--- src/rtl/cpu_dbg_pkg.sv ---
// cpu_dbg_pkg: shared types for the CPU debug controller.
//   cmd_op_e : host command opcodes (codes 6 and 7 are reserved and ignored)
//   cause_e  : last halt reason reported on the cause port
//   state_e  : controller FSM states
//   idx_w()  : breakpoint index width, never less than 1 bit
package cpu_dbg_pkg;

  typedef enum logic [2:0] {
    OP_NOP    = 3'd0,
    OP_RUN    = 3'd1,
    OP_STEP   = 3'd2,
    OP_HALT   = 3'd3,
    OP_SET_BP = 3'd4,
    OP_CLR_BP = 3'd5
  } cmd_op_e;

  // STEP and HOST share one code; host_flag inside the controller tells them apart.
  typedef enum logic [1:0] {
    CAUSE_RESET      = 2'd0,
    CAUSE_HALT_INSTR = 2'd1,
    CAUSE_BREAK      = 2'd2,
    CAUSE_STEP_HOST  = 2'd3
  } cause_e;

  typedef enum logic [1:0] {
    ST_HALTED = 2'd0,
    ST_RUN    = 2'd1,
    ST_STEP   = 2'd2
  } state_e;

  function automatic int idx_w(input int n);
    return (n > 1) ? $clog2(n) : 1;
  endfunction

endpackage

--- src/rtl/cpu_dbg_ctrl_bp_match.sv ---
// bp_match: parallel compare of pc against all breakpoint addresses, with a
// lowest-index priority encoder over the valid matches.
//   pc_i       : program counter to compare
//   bp_addr_i  : breakpoint addresses, one per slot
//   bp_valid_i : per-slot valid bits
//   hit_o      : at least one valid slot matches
//   idx_o      : lowest matching slot index (0 when no hit)
module bp_match #(
  parameter int PC_W   = 16,
  parameter int NUM_BP = 4,
  parameter int IDX_W  = 2
) (
  input  logic [PC_W-1:0]              pc_i,
  input  logic [NUM_BP-1:0][PC_W-1:0]  bp_addr_i,
  input  logic [NUM_BP-1:0]            bp_valid_i,
  output logic                         hit_o,
  output logic [IDX_W-1:0]             idx_o
);

  // Scan from the top down so the lowest matching index is the last written.
  always_comb begin
    hit_o = 1'b0;
    idx_o = '0;
    for (int i = NUM_BP - 1; i >= 0; i--) begin
      if (bp_valid_i[i] && (bp_addr_i[i] == pc_i)) begin
        hit_o = 1'b1;
        idx_o = IDX_W'(i);
      end
    end
  end

endmodule

--- src/rtl/cpu_dbg_ctrl.sv ---
// cpu_dbg_ctrl: run/step/halt debug controller with hardware breakpoints.
//   CLK_50      : clock, rising edge
//   KEY0        : asynchronous active-low reset
//   pc          : next-PC, valid while retire is high
//   retire      : one-cycle instruction completion pulse
//   halt_instr  : retiring instruction is HALT
//   cmd_*       : host command channel (cmd_ready is always high)
//   cpu_en      : CPU advance enable (registered)
//   halted      : controller is in HALTED (registered)
//   cause       : last halt reason, bp_idx: breakpoint that caused BREAK
//   retired_cnt : instructions retired while enabled, wraps
//
// state     | meaning
// HALTED    | CPU stopped; accepts RUN, STEP, SET_BP, CLR_BP
// RUN       | CPU free-running until a stop condition or host HALT
// STEP      | CPU runs until step_left retires complete or another stop
module cpu_dbg_ctrl
  import cpu_dbg_pkg::*;
#(
  parameter int PC_W   = 16,
  parameter int NUM_BP = 4,
  parameter int CNT_W  = 32,
  localparam int IDX_W = idx_w(NUM_BP)
) (
  input  logic              CLK_50,
  input  logic              KEY0,
  input  logic [PC_W-1:0]   pc,
  input  logic              retire,
  input  logic              halt_instr,
  input  logic              cmd_valid,
  output logic              cmd_ready,
  input  logic [2:0]        cmd_op,
  input  logic [PC_W-1:0]   cmd_arg,
  input  logic [IDX_W-1:0]  cmd_idx,
  output logic              cpu_en,
  output logic              halted,
  output logic [1:0]        cause,
  output logic [IDX_W-1:0]  bp_idx,
  output logic [CNT_W-1:0]  retired_cnt
);

  state_e                     state_q, state_d;
  logic                       cpu_en_q, cpu_en_d;
  logic                       halted_q, halted_d;
  cause_e                     cause_q, cause_d;
  logic                       host_flag_q, host_flag_d;
  logic [IDX_W-1:0]           bp_idx_q, bp_idx_d;
  logic [CNT_W-1:0]           cnt_q, cnt_d;
  logic [PC_W-1:0]            step_left_q, step_left_d;
  logic [NUM_BP-1:0][PC_W-1:0] bp_addr_q, bp_addr_d;
  logic [NUM_BP-1:0]          bp_valid_q, bp_valid_d;

  logic                       bp_hit;
  logic [IDX_W-1:0]           bp_hit_idx;
  logic                       stop;

  bp_match #(
    .PC_W   (PC_W),
    .NUM_BP (NUM_BP),
    .IDX_W  (IDX_W)
  ) u_bp_match (
    .pc_i       (pc),
    .bp_addr_i  (bp_addr_q),
    .bp_valid_i (bp_valid_q),
    .hit_o      (bp_hit),
    .idx_o      (bp_hit_idx)
  );

  always_comb begin
    state_d     = state_q;
    cause_d     = cause_q;
    host_flag_d = host_flag_q;
    bp_idx_d    = bp_idx_q;
    cnt_d       = cnt_q;
    step_left_d = step_left_q;
    bp_addr_d   = bp_addr_q;
    bp_valid_d  = bp_valid_q;
    stop        = 1'b0;

    case (state_q)
      ST_HALTED: begin
        if (cmd_valid) begin
          case (cmd_op)
            OP_RUN:  state_d = ST_RUN;
            OP_STEP: begin
              state_d     = ST_STEP;
              step_left_d = (cmd_arg == '0) ? PC_W'(1) : cmd_arg;
            end
            OP_SET_BP: begin
              if (int'(cmd_idx) < NUM_BP) begin
                bp_addr_d[cmd_idx]  = cmd_arg;
                bp_valid_d[cmd_idx] = 1'b1;
              end
            end
            OP_CLR_BP: begin
              if (int'(cmd_idx) < NUM_BP) bp_valid_d[cmd_idx] = 1'b0;
            end
            default: ;
          endcase
        end
      end
      default: begin
        if (retire) begin
          cnt_d = cnt_q + CNT_W'(1);
          if (state_q == ST_STEP) step_left_d = step_left_q - PC_W'(1);
          if (halt_instr) begin
            stop    = 1'b1;
            cause_d = CAUSE_HALT_INSTR;
          end else if (bp_hit) begin
            stop     = 1'b1;
            cause_d  = CAUSE_BREAK;
            bp_idx_d = bp_hit_idx;
          end else if ((state_q == ST_STEP) && (step_left_q <= PC_W'(1))) begin
            stop        = 1'b1;
            cause_d     = CAUSE_STEP_HOST;
            host_flag_d = 1'b0;
          end
        end
        // A retire-derived cause wins over a simultaneous host HALT.
        if (!stop && cmd_valid && (cmd_op == OP_HALT)) begin
          stop        = 1'b1;
          cause_d     = CAUSE_STEP_HOST;
          host_flag_d = 1'b1;
        end
        if (stop) state_d = ST_HALTED;
      end
    endcase

    cpu_en_d = (state_d != ST_HALTED);
    halted_d = (state_d == ST_HALTED);
  end

  always_ff @(posedge CLK_50 or negedge KEY0) begin
    if (!KEY0) begin
      state_q     <= ST_HALTED;
      cpu_en_q    <= 1'b0;
      halted_q    <= 1'b1;
      cause_q     <= CAUSE_RESET;
      host_flag_q <= 1'b0;
      bp_idx_q    <= '0;
      cnt_q       <= '0;
      step_left_q <= '0;
      bp_addr_q   <= '0;
      bp_valid_q  <= '0;
    end else begin
      state_q     <= state_d;
      cpu_en_q    <= cpu_en_d;
      halted_q    <= halted_d;
      cause_q     <= cause_d;
      host_flag_q <= host_flag_d;
      bp_idx_q    <= bp_idx_d;
      cnt_q       <= cnt_d;
      step_left_q <= step_left_d;
      bp_addr_q   <= bp_addr_d;
      bp_valid_q  <= bp_valid_d;
    end
  end

  assign cmd_ready   = 1'b1;
  assign cpu_en      = cpu_en_q;
  assign halted      = halted_q;
  assign cause       = cause_q;
  assign bp_idx      = bp_idx_q;
  assign retired_cnt = cnt_q;

endmodule
--- config.mk ---
export PLATFORM = ihp-sg13g2
export DESIGN_NAME = cpu_dbg_ctrl
export DESIGN_NICKNAME = d
export VERILOG_FILES = /design/src/rtl/cpu_dbg_pkg.sv /design/src/rtl/cpu_dbg_ctrl_bp_match.sv /design/src/rtl/cpu_dbg_ctrl.sv
export SDC_FILE = /design/constraint.sdc
export NUM_CORES = 1
export LEC_CHECK = 0
export ABC_AREA = 1
export BUFFER_PORTS_ARGS = -buffer_cell sg13g2_buf_2
export CORE_ASPECT_RATIO = 0.75
export CORE_MARGIN = 25
export CORE_UTILIZATION = 63
export DETAILED_ROUTE_END_ITERATION = 6
export PLACE_DENSITY = 0.94
export SYNTH_ARGS = -nofsm -noshare
export SYNTH_HDL_FRONTEND = slang
export SYNTH_SLANG_ARGS = --single-unit
--- constraint.sdc ---
create_clock -name CLK_50 -period 4.75 [get_ports CLK_50]
set_input_delay 0.2375 -clock CLK_50 [delete_from_list [all_inputs] [get_ports CLK_50]]
set_output_delay 0.2375 -clock CLK_50 [all_outputs]
set_load 0.01 [all_outputs]
# Word-level counts from Yosys, hierarchy flattened

Index checks and enable logic that the tools add are counted.

Register bits after elaboration: 124
Input port bits: 42
Word-level logic and storage cells: 94

Add/subtract/negate cells: 2
$lt $le $gt $ge: 3
Eq/ne operators: 12
Multiplexer cells: 36
Bitwise gates (word level): 5
Reductions and logical operators: 24

Operators by type and width:

| kind                                                             | number |
|---|---|
| 2-to-1 mux 16 bit                                                | 7 |
| bitwise mux 64 bit                                               | 1 |
| == test 16 bit                                                   | 4 |
| adder 32 x 1 -> 32 bit (second input constant)                   | 1 |
| demux 16 bit (select 2 bit)                                      | 1 |
| 2-to-1 mux 2 bit                                                 | 12 |
| less-or-equal comparator 16 x 1 -> 1 bit (second input constant) | 1 |
| logical NOT 16 bit                                               | 1 |
| subtractor 16 x 1 -> 16 bit (second input constant)              | 1 |
| 2-to-1 mux 1 bit                                                 | 12 |
| nonzero test 2 bit                                               | 5 |
| AND reduction 3 bit                                              | 3 |
| logical AND 1 bit                                                | 8 |
| case mux 4 bit (2 select lines)                                  | 1 |
| AND reduction 4 bit                                              | 2 |
| == test 3 x 2 -> 1 bit (second input constant)                   | 2 |
| == test 3 bit (second input constant)                            | 2 |
| AND 4 bit                                                        | 1 |
| logical NOT 2 bit                                                | 2 |
| NOT 4 bit                                                        | 1 |
| OR 4 bit                                                         | 1 |
| case mux 2 bit (2 select lines)                                  | 1 |
| nonzero test 4 bit                                               | 1 |
| == test 3 x 1 -> 1 bit (second input constant)                   | 1 |
| other kinds (9)                                                  | 10 |

# Logic depth before layout (Yosys ltp)

Gate-level depths: netlist of run 1.

Depth in word-level cells: 18
Mapped depth: 27

# Modules after synthesis

Synthesis of run 1 repeated with hierarchy kept, for this count alone.

Cell total of the unflattened synthesis: 776
Area total of the unflattened synthesis: 11562.7 sq um

By module, submodules not included:

| module       | times used | cells an instance | area each (sq um) |
|---|---|---|---|
| cpu_dbg_ctrl | 1          | 551               | 9676.0 |
| bp_match     | 1          | 225               | 1886.7 |

# Worst setup path after synthesis of run 1

No wires, ideal clock.

Path type: register to register
From: reg state_q[0]
To: reg cnt_q[28] (netlist: retired_cnt[28])
Setup time: 0.123 ns
Arrival time: 2.385 ns
Required time: 4.627 ns
Path slack: 2.242 ns
Stages on the path, launching flop included: 17
Buffers on the path: 1
Clock period less this slack: 2.508 ns
Cell sequence: dfrbpq_1 -> nor2_2 -> buf_8 -> nor2_2 -> nand4_1 -> nor3_2 -> nand4_1 -> nor3_2 -> nand4_1 -> nor3_2 -> nand3_1 -> nor3_2 -> nand3_1 -> nor3_2 -> nand2_2 -> nor2_1 -> a21oi_1

Cells in the longest elaborated chain, start to end: 3

RTL lines:

| item                                 | line                | RTL |
|---|---|---|
| from (decl)                          | cpu_dbg_ctrl.sv:42  | `state_e state_q, state_d;` |
| from (signal assigned)               | cpu_dbg_ctrl.sv:146 | `state_q <= state_d;` |
| logical NOT 2 bit                    | cpu_dbg_ctrl.sv:80  | `case (state_q)` |
| NOT 1 bit (no source line)           | n/a                 |  |
| AND reduction 2 bit (no source line) | n/a                 |  |
| to (signal assigned)                 | cpu_dbg_ctrl.sv:152 | `cnt_q <= cnt_d;` |
| to (decl)                            | cpu_dbg_ctrl.sv:48  | `logic [CNT_W-1:0] cnt_q, cnt_d;` |

No other way between the ends.
A chain may end at the register's enable or synchronous reset.

# Worst setup path in the final report of run 1

From: reg state_q[0]
To: reg cnt_q[29] (netlist: retired_cnt[29])

The elaborated chain is that of the path after synthesis.

==> results.sh, run 1 <==
export IMPL_n_tap_cell=0
export IMPL_min_to="cause[1]"
export IMPL_r2r_end="retired_cnt[29]"
export IMPL_holdBufCountCts=0
export IMPL_grt_pass1_vias=6103
export IMPL_synthToLayoutAreaGrowth_pct=20.6
export IMPL_hpwl_um=19300
export IMPL_ys_flop_type="dfrbpq_1"
export IMPL_core_area_sq_mm=0.0176
export IMPL_num_rows=30
export IMPL_cts_resized=0
export IMPL_path_common_cell="nor3_2"
export IMPL_first_pass_iters=5
export IMPL_cts_sinks=124
export IMPL_ant_nets=0
export IMPL_syn_area_sq_mm=0.0115
export IMPL_finalMaxSlewViolations=0
export IMPL_worst_setup_path_start_kind="flop"
export IMPL_synth_seq_cells=124
export IMPL_die_h_um=167
export IMPL_drc=0
export IMPL_worstPathCellList="nor2_2 > nor2_2 > nand4_1 > nor3_2 > nand4_1 > nor3_2 > nand4_1 > nor3_2 > nand3_1 > nor3_2 > nand3_1 > nor3_2 > nand2_2 > nor2_1 > a21oi_1"
export IMPL_drv_fanout=1
export IMPL_fmax_mhz=288
export IMPL_grt_overflow_total=0
export IMPL_synth_net_count=805
export IMPL_postCtsSetupBuffers=0
export IMPL_rsz0062_at_grt="no"
export IMPL_worstSetupEndpointType="flop"
export IMPL_relSlewSlack=0.840
export IMPL_wl_per_cell_um=31.9
export IMPL_max_cap_violations=0
export IMPL_ys_seq_area_frac=0.530
export IMPL_p_leak_nw=358
export IMPL_vdd_drop_max_v=0.00482
export IMPL_worstMarginPinSlew_ns=0.400
export IMPL_fin_crit_sh=0.732
export IMPL_yosysWarnings=1
export IMPL_track_usage=0.114
export IMPL_yosysMostFrequentCell="nand2_1"
export IMPL_syn_inst=763
export IMPL_fin_setup_tns_ns=0
export IMPL_avgSynthCellArea_sq_um=15.0
export IMPL_finalHoldViolCount=0
export IMPL_cts_buffer_depth=3
export IMPL_hp_start="halt_instr"
export IMPL_h_tree_depth=5
export IMPL_fin_skew_ns=0.00416
export IMPL_crit_fanout=7
export IMPL_pwr_density_cell_mw_per_mm2=260
export IMPL_antenna_found_initial=0
export IMPL_via_per_inst=6.90
export IMPL_hp_class="primary input to flop"
export IMPL_post_place_ws_ns=1.63
export IMPL_synth_top_area_share=0.530
export IMPL_violations="fanout limit"
export IMPL_worstPathRequired_ns=4.99
export IMPL_final_min_clock_period_ns=3.48
export IMPL_cts_buffers=49
export IMPL_cts_root_buffer="buf_8"
export IMPL_first_iter_violations=747
export IMPL_start_util=0.653
export IMPL_yosysTopAreaCell="dfrbpq_1"
export IMPL_nets=954
export IMPL_crit_type="flop to flop"
export IMPL_diodes=0
export IMPL_clkSlewWorstSetupHoldPaths_ns=0.02
export IMPL_cpPeakStageDelay_ns=0.32
export IMPL_crit_family="simple AND/OR/NAND/NOR gates"
export IMPL_die_area_sq_mm=0.0343
export IMPL_cts_tree="done"
export IMPL_finalSetupViolations=0
export IMPL_ys_types=27
export IMPL_r2r_slack_ns=1.27
export IMPL_portBuffers=79
export IMPL_cp_arrival_ns=3.71
export IMPL_drive_gt1_frac=0.149
export IMPL_synth_common_cells="nand2_1, dfrbpq_1, inv_1, o21ai_1, nor2_1"
export IMPL_grt_first_pass_wirelength_um=45000
export IMPL_r2r_cells=15
export IMPL_ys_top_cells_by_area="dfrbpq_1, nand2_1, o21ai_1"
export IMPL_vias=6310
export IMPL_status="complete, but fails checks"
export IMPL_wirelength_um=29200
export IMPL_fp_dieW_um=206
export IMPL_wl_metal3_um=12200
export IMPL_grt_max_degree=17
export IMPL_r2r_start="state_q[0]"
export IMPL_worstSkewPairLatency_ns=0.36
export IMPL_finalWorstSetupSlack_ns=1.27
export IMPL_crit_slowest_cell="nand4_1"
export IMPL_wl_metal2_um=13500
export IMPL_gp_congestion=0.498
export IMPL_crit_buf_inv=0
export IMPL_io_pins=81
export IMPL_metal4_length_um=3070
export IMPL_nFillCells=617
export IMPL_min_path_cells=2
-- how the worst max path moves through the flow --
stage | start | endpoint | depth (start not counted)
2_1_floorplan | state_q[0] | retired_cnt[28] | 16
3_3_place_gp | retire | retired_cnt[28] | 16
3_5_place_dp | retire | retired_cnt[28] | 16
4_1_cts | state_q[0] | retired_cnt[29] | 15
5_1_grt | state_q[0] | retired_cnt[29] | 15
6_report | state_q[0] | retired_cnt[29] | 15
-- layer usage --
layer	vias up	global-route usage	part of all wire
Metal1	2884	-	-
Metal2	2882	0.282	0.46
Metal3	510	0.170	0.42
Metal4	34	0.0127	0.11
Metal5	-	0.00416	0.014
-- kinds of logic after synthesis --
group           share of synthesized area
xor+xnor                           0.0519
other cells                      0.000633
simple gates                        0.228
mux                               0.00158
flops                               0.530
buf+inv                            0.0710
compound gates                      0.118
-- registers in the layout, summed over array words and instances, names as in the netlist --
signal,cells
bp_addr_q,64
bp_idx,2
bp_valid_q,4
cause,2
cpu_en,1
halted,1
retired_cnt,32
state_q,2
step_left_q,16
-- report_power, final --
group	switching (mW)	internal, mW
combinational	0.244	0.157
clock	0.408	0.999
sequential	0.108	1.68
total	0.760	2.84
-- per-stage QoR --
stage               total power [mW]  utilization  hold slack, ns  std cells  area, sq um
floorplan                       2.01            -           0.268        763        11500
global placement                2.14        0.700           0.278        861        12300
detailed placement              2.16        0.700           0.281        861        12300
CTS                             3.58        0.787          0.0461        914        13800
global route                    3.71        0.787          0.0539        914        13800
finish                          3.60        0.787          0.0634        914        13800
-- cells in the final DEF, fill, tap and decap left out, types with 10 or more instances in the layout --
cell type	instances
buf_1	42
nand2_1	131
nand2b_1	19
nand3_1	23
xnor2_1	27
nor2b_1	17
a21oi_1	32
o21ai_1	102
nor2_1	56
buf_16	16
xor2_1	14
dfrbpq_1	124
buf_8	33
nand4_1	21
inv_1	120
buf_2	79
nor4_1	10
nor3_1	20
-- area by class of cell --
cell class,instances,area (sq um),area share
sequential,124,6070,0.439
multi-input combinational,499,4580,0.331
clock buffer,49,1500,0.109
timing repair buffer,121,1020,0.0738
inverter,116,631,0.0456
clock inverter,4,21.8,0.00157
tie,1,7.26,0.000525
Note: power is estimated with default switching activity, not from simulation.
==> run 2: changes to the inputs <==
CORE_UTILIZATION = 53   (was 63)
PLACE_DENSITY = 0.85   (was 0.94)
clock period = 3.15 ns   (was 4.75 ns; I/O delays follow)
==> run 2 against run 1 <==
The run still ends with fanout limit unresolved. Critical endpoint is now retired_cnt[28]. Flip-flop and latch count is the same. Power grew 50%. Final cell count grew 0.88%. Global-route usage shrank 2.6 points.
==> results.sh, run 2 (synthesis gave the netlist of run 1 again) <==
export IMPL_status="complete, but fails checks"
export IMPL_violations="fanout limit"
export IMPL_drc=0
export IMPL_r2r_end="retired_cnt[28]"
export IMPL_gp_congestion=0.514
export IMPL_antenna_found_initial=0
export IMPL_cp_arrival_ns=3.12
export IMPL_crit_slowest_cell="nand4_1"
export IMPL_cts_buffers=49
export IMPL_cpPeakStageDelay_ns=0.24
export IMPL_first_pass_iters=4
export IMPL_r2r_start="retired_cnt[1]"
export IMPL_worstPathCellList="nand2_1 > nor3_1 > nand4_1 > buf_2 > nor3_2 > nand4_1 > nor3_2 > nand4_1 > nor3_2 > nand3_1 > nor3_2 > nand3_1 > nor3_2 > nand2_2 > nor2_1 > a21oi_1"
export IMPL_cts_root_buffer="buf_8"
export IMPL_die_area_sq_mm=0.0390
export IMPL_max_cap_violations=0
export IMPL_final_cells=922
export IMPL_finalSetupViolations=0
export IMPL_grt_pass1_vias=5801
export IMPL_num_rows=33
export IMPL_worst_setup_path_start_kind="flop"
export IMPL_worstPathRequired_ns=3.39
export IMPL_grt_max_degree=17
export IMPL_rsz0062_at_grt="no"
export IMPL_die_h_um=177
export IMPL_h_tree_depth=5
export IMPL_n_tap_cell=0
export IMPL_vias=5689
export IMPL_cts_sinks=124
export IMPL_hpwl_um=19600
export IMPL_hp_class="primary input to async pin"
export IMPL_finalMaxSlewViolations=0
export IMPL_crit_path_end="retired_cnt[28]"
export IMPL_fin_area_sq_mm=0.0139
export IMPL_crit_type="flop to flop"
export IMPL_cts_tree="done"
export IMPL_final_common_cell="nand2_1"
export IMPL_grt_overflow_total=0
export IMPL_worstMarginPinSlew_ns=0.350
export IMPL_clkSlewWorstSetupHoldPaths_ns=0.02
export IMPL_via_per_inst=6.17
export IMPL_path_common_cell="nor3_2"
export IMPL_fin_skew_ns=0.00815
export IMPL_critPathLaunch="retired_cnt[1]"
export IMPL_pwr_density_cell_mw_per_mm2=387
export IMPL_post_dp_cell_area_sq_mm=0.0123
export IMPL_nets=962
export IMPL_largest_reg_flops=64
export IMPL_relSlewSlack=0.860
export IMPL_fin_setup_tns_ns=0
export IMPL_layout_common_cells="nand2_1, dfrbpq_1, inv_1"
export IMPL_drive_gt1_frac=0.149
export IMPL_final_min_clock_period_ns=2.88
export IMPL_fp_dieW_um=220
export IMPL_core_area_sq_mm=0.0211
export IMPL_worstSkewPairLatency_ns=0.37
export IMPL_largest_register="bp_addr_q"
export IMPL_fin_crit_sh=0.913
export IMPL_start_util=0.543
export IMPL_crit_fanout=5
export IMPL_ant_nets=0
export IMPL_first_iter_violations=330
export IMPL_synthToLayoutAreaGrowth_pct=21.2
export IMPL_r2r_cells=16
export IMPL_diodes=0
export IMPL_r2r_slack_ns=0.27
export IMPL_vdd_drop_max_v=0.0142
export IMPL_track_usage=0.0882
export IMPL_cts_resized=0
export IMPL_wirelength_um=25400
export IMPL_fmax_mhz=348
export IMPL_finalHoldViolCount=0
export IMPL_worstSetupEndpointType="flop"
export IMPL_wl_per_cell_um=27.6
export IMPL_drv_fanout=1
export IMPL_finalPower_mw=5.38
export IMPL_cts_buffer_depth=3
export IMPL_p_leak_nw=557
export IMPL_portBuffers=79
export IMPL_io_pins=81
export IMPL_grt_first_pass_wirelength_um=39300
export IMPL_dp_cells=863
run 2: stage by stage:
stage,hold slack (ns),worst slack (ns),util
floorplan,0.236,0.642,-
global placement,0.278,0.429,0.583
detailed placement,0.284,0.183,0.583
CTS,0.0153,0.126,0.656
global route,0.0139,0.0496,0.658
finish,0.0283,0.273,0.658
run 2: report_power, final:
part | total, mW | switching [mW] | internal (mW)
Combinational | 0.575 | 0.338 | 0.237
Clock | 2.12 | 0.610 | 1.51
Sequential | 2.69 | 0.153 | 2.53
Total | 5.38 | 1.10 | 4.28
run 2: worst min path at each step:
stage | start | to | slack [ns] | depth (start not counted)
floorplan | halt_instr | cause[1] | 0.24 | 1
global placement | bp_addr_q[56] | bp_addr_q[56] | 0.28 | 2
detailed placement | bp_addr_q[36] | bp_addr_q[36] | 0.28 | 2
CTS | KEY0 | step_left_q[3] | 0.02 | 1
global route | KEY0 | retired_cnt[0] | 0.01 | 1
finish | KEY0 | retired_cnt[0] | 0.03 | 1
run 2: cell type report:
class / instances / area [sq um]
Clock buffer: 49 / 1500
Clock inverter: 4 / 21.8
Fill cell: 992 / 7230
Inverter: 116 / 631
Multi-Input combinational cell: 499 / 4580
Sequential cell: 124 / 6070
Tie cell: 1 / 7.26
Timing Repair Buffer: 129 / 1090
run 2: worst max-delay path: cells and delay by family, from the launching register on:
family	cells	cell delay, ns
AND/OR/NAND/NOR	14	2.36
flip-flops	1	0.23
buffers and inverters	1	0.13
AO/OA/AOI/OAI	1	0.04
run 2: layer usage:
metal | routed length [um] | vias to the layer above | global-route usage
Metal2 | 12600 | 2659 | 0.203
Metal1 | - | 2891 | -
Metal4 | 692 | 6 | 0
Metal3 | 12100 | 133 | 0.155
Metal5 | 35 | - | 0
run 2: repair_timing:
item | 4_1_cts | 5_1_grt
setup buffers | 0 | 5
hold buffers | 1 | 0
endpoints found under the hold margin | 1 | 0
endpoints found under the setup margin | 0 | 5
==> run 3: changes to the inputs <==
CORE_UTILIZATION = 63   (was 53)
PLACE_DENSITY = 0.94   (was 0.85)
SYNTH_HIERARCHICAL = 1   (was unset)
clock period = 3.4 ns   (was 3.15 ns; I/O delays follow)
==> run 3 against run 2 <==
The flow still finishes with violations (fanout limit). First-iteration DRC count grew 91%. Via count rose by 7.9%. Flip-flop and latch count is the same. Clock power shrank 7%. Final area is 0.72% higher. Power decreased by 5.8%. Global-route usage is 2.0 points higher. Register-to-register slack improved by 0.82 ns. Setup slack gained 0.82 ns. Sequential power shrank 6%. Maximum frequency increased by 25%. Critical path type unchanged.
==> results.sh, run 3 <==
export IMPL_status="complete, but fails checks"
export IMPL_violations="fanout limit"
export IMPL_fmax_mhz=433
export IMPL_ys_flop_type="dfrbpq_1"
export IMPL_fin_crit_sh=0.679
export IMPL_nFillCells=636
export IMPL_die_area_sq_mm=0.0345
export IMPL_vdd_drop_max_v=0.00792
export IMPL_nets=973
export IMPL_fp_dieW_um=206
export IMPL_grt_pass1_vias=5987
export IMPL_cts_buffer_depth=3
export IMPL_cts_sinks=124
export IMPL_syn_area_sq_mm=0.0116
export IMPL_synth_net_count=818
export IMPL_finalHoldViolCount=0
export IMPL_synth_seq_cells=124
export IMPL_fin_setup_tns_ns=0
export IMPL_io_pins=81
export IMPL_track_usage=0.108
export IMPL_cts_resized=0
export IMPL_via_per_inst=6.58
export IMPL_final_common_cell="nand2_1"
export IMPL_fin_skew_ns=0.00544
export IMPL_finalPower_mw=5.06
export IMPL_die_h_um=167
export IMPL_synth_common_cells="nand2_1, dfrbpq_1, o21ai_1, inv_1, nor2_1"
export IMPL_yosysWarnings=4
export IMPL_ant_nets=0
export IMPL_grt_first_pass_wirelength_um=42900
export IMPL_grt_max_degree=17
export IMPL_utilization=0.794
export IMPL_critPathLaunch="retired_cnt[0]"
export IMPL_timing_hold_ws_ns=0.0614
export IMPL_worst_setup_path_start_kind="flop"
export IMPL_gp_congestion=0.513
export IMPL_hp_class="primary input to flop"
export IMPL_crit_fanout=6
export IMPL_start_util=0.656
export IMPL_syn_inst=776
export IMPL_core_area_sq_mm=0.0176
export IMPL_post_place_ws_ns=1.33
export IMPL_vias=6139
export IMPL_first_iter_violations=629
export IMPL_drc=0
export IMPL_worstMarginPinSlew_ns=0.321
export IMPL_post_dp_cell_area_sq_mm=0.0124
export IMPL_rsz0062_at_grt="no"
export IMPL_final_cells=933
export IMPL_cts_root_buffer="buf_8"
export IMPL_postCtsSetupBuffers=0
export IMPL_ys_types=27
export IMPL_cpPeakStageDelay_ns=0.30
export IMPL_grt_overflow_total=0
export IMPL_wirelength_um=28200
export IMPL_first_pass_iters=5
export IMPL_holdBufCountCts=2
export IMPL_p_leak_nw=347
export IMPL_synthToLayoutAreaGrowth_pct=21.1
export IMPL_crit_type="flop to flop"
export IMPL_num_rows=30
export IMPL_largest_reg_flops=64
export IMPL_dp_cells=878
export IMPL_ys_top_cells_by_area="dfrbpq_1, nand2_1, o21ai_1"
export IMPL_hpwl_um=19000
export IMPL_cts_buffers=49
export IMPL_worstSetupEndpointType="flop"
export IMPL_finalSetupViolations=0
export IMPL_worstSkewPairLatency_ns=0.36
export IMPL_yosysMostFrequentCell="nand2_1"
export IMPL_crit_family="simple AND/OR/NAND/NOR gates"
export IMPL_antenna_found_initial=0
export IMPL_largest_register="bp_addr_q"
export IMPL_diodes=0
export IMPL_drive_gt1_frac=0.167
export IMPL_synth_top_area_share=0.525
export IMPL_fin_area_sq_mm=0.0140
export IMPL_avgSynthCellArea_sq_um=14.9
export IMPL_drv_fanout=1
export IMPL_wl_per_cell_um=30.2
export IMPL_final_min_clock_period_ns=2.31
export IMPL_worstPathCellList="inv_1 > nor3_2 > nand4_1 > nor3_2 > nand4_1 > nor3_2 > nand4_1 > nor2_2 > nand2_1 > nand2_1 > nand2_1"
export IMPL_h_tree_depth=5
export IMPL_layout_common_cells="nand2_1, dfrbpq_1, o21ai_1"
export IMPL_clkSlewWorstSetupHoldPaths_ns=0.02
export IMPL_hp_start="cmd_arg[1]"
export IMPL_cts_tree="done"
export IMPL_r2r_start="retired_cnt[0]"
export IMPL_finalMaxSlewViolations=0
export IMPL_crit_buf_inv=1
export IMPL_yosysTopAreaCell="dfrbpq_1"
export IMPL_cp_arrival_ns=2.55
export IMPL_portBuffers=79
export IMPL_max_cap_violations=0
export IMPL_worstPathRequired_ns=3.64
export IMPL_pwr_density_cell_mw_per_mm2=362
export IMPL_finalWorstSetupSlack_ns=1.09
export IMPL_relSlewSlack=0.872
export IMPL_ys_seq_area_frac=0.525
export IMPL_crit_slowest_cell="nand4_1"
export IMPL_n_tap_cell=0
[run 3: final timing paths]
| check | end | slack (ns) | cells after the start |
|---|---|---|---|
| worst max-delay path | retired_cnt[24] | 1.09 | 11 |
| worst min-delay path | step_left_q[1] | 0.06 | 3 |
| worst max register to register | retired_cnt[24] | 1.09 | 11 |
| worst min register to register | retired_cnt[31] | 0.28 | 1 |
| max in group asynchronous | retired_cnt[30] | 1.97 | 6 |
| min in group asynchronous | retired_cnt[4] | 0.37 | 2 |
[run 3: kinds of logic (layout without fill, tap and decap cells)]
logic type	Yosys count	in the layout	synth area share
mux	3	3	0.00471
other cells	1	1	0.000628
simple gates	325	325	0.227
xor+xnor	39	39	0.0490
compound gates	155	155	0.124
buf+inv	129	286	0.0689
flops	124	124	0.525
[run 3: power by group]
| group | switching [mW] | internal [mW] |
|---|---|---|
| Clock | 0.571 | 1.39 |
| Combinational | 0.346 | 0.225 |
| Sequential | 0.161 | 2.37 |
| Total | 1.08 | 3.99 |
[run 3: layer usage]
metal / track usage / wire, um
Metal3: 0.176 / 12500
Metal5: 0 / 23
Metal4: 0.00759 / 2180
Metal2: 0.259 / 13500
[run 3: cell type report]
cell class                 count  area [sq um]  area share
inverter                     110           659      0.0470
clock buffer                  49          1500       0.107
multi-input combinational    522          4680       0.334
sequential                   124          6070       0.434
timing repair buffer         123          1050      0.0753
clock inverter                 4          21.8     0.00155
tie                            1          7.26    0.000518
[run 3: worst reg2reg max path: stages, from the launching register on]
cell and delay, ns:
dfrbpq_1 0.23, inv_1 0.08, nor3_2 0.20, nand4_1 0.30, nor3_2 0.25, nand4_1 0.29
nor3_2 0.19, nand4_1 0.30, nor2_2 0.17, nand2_1 0.08, nand2_1 0.05, nand2_1 0.05
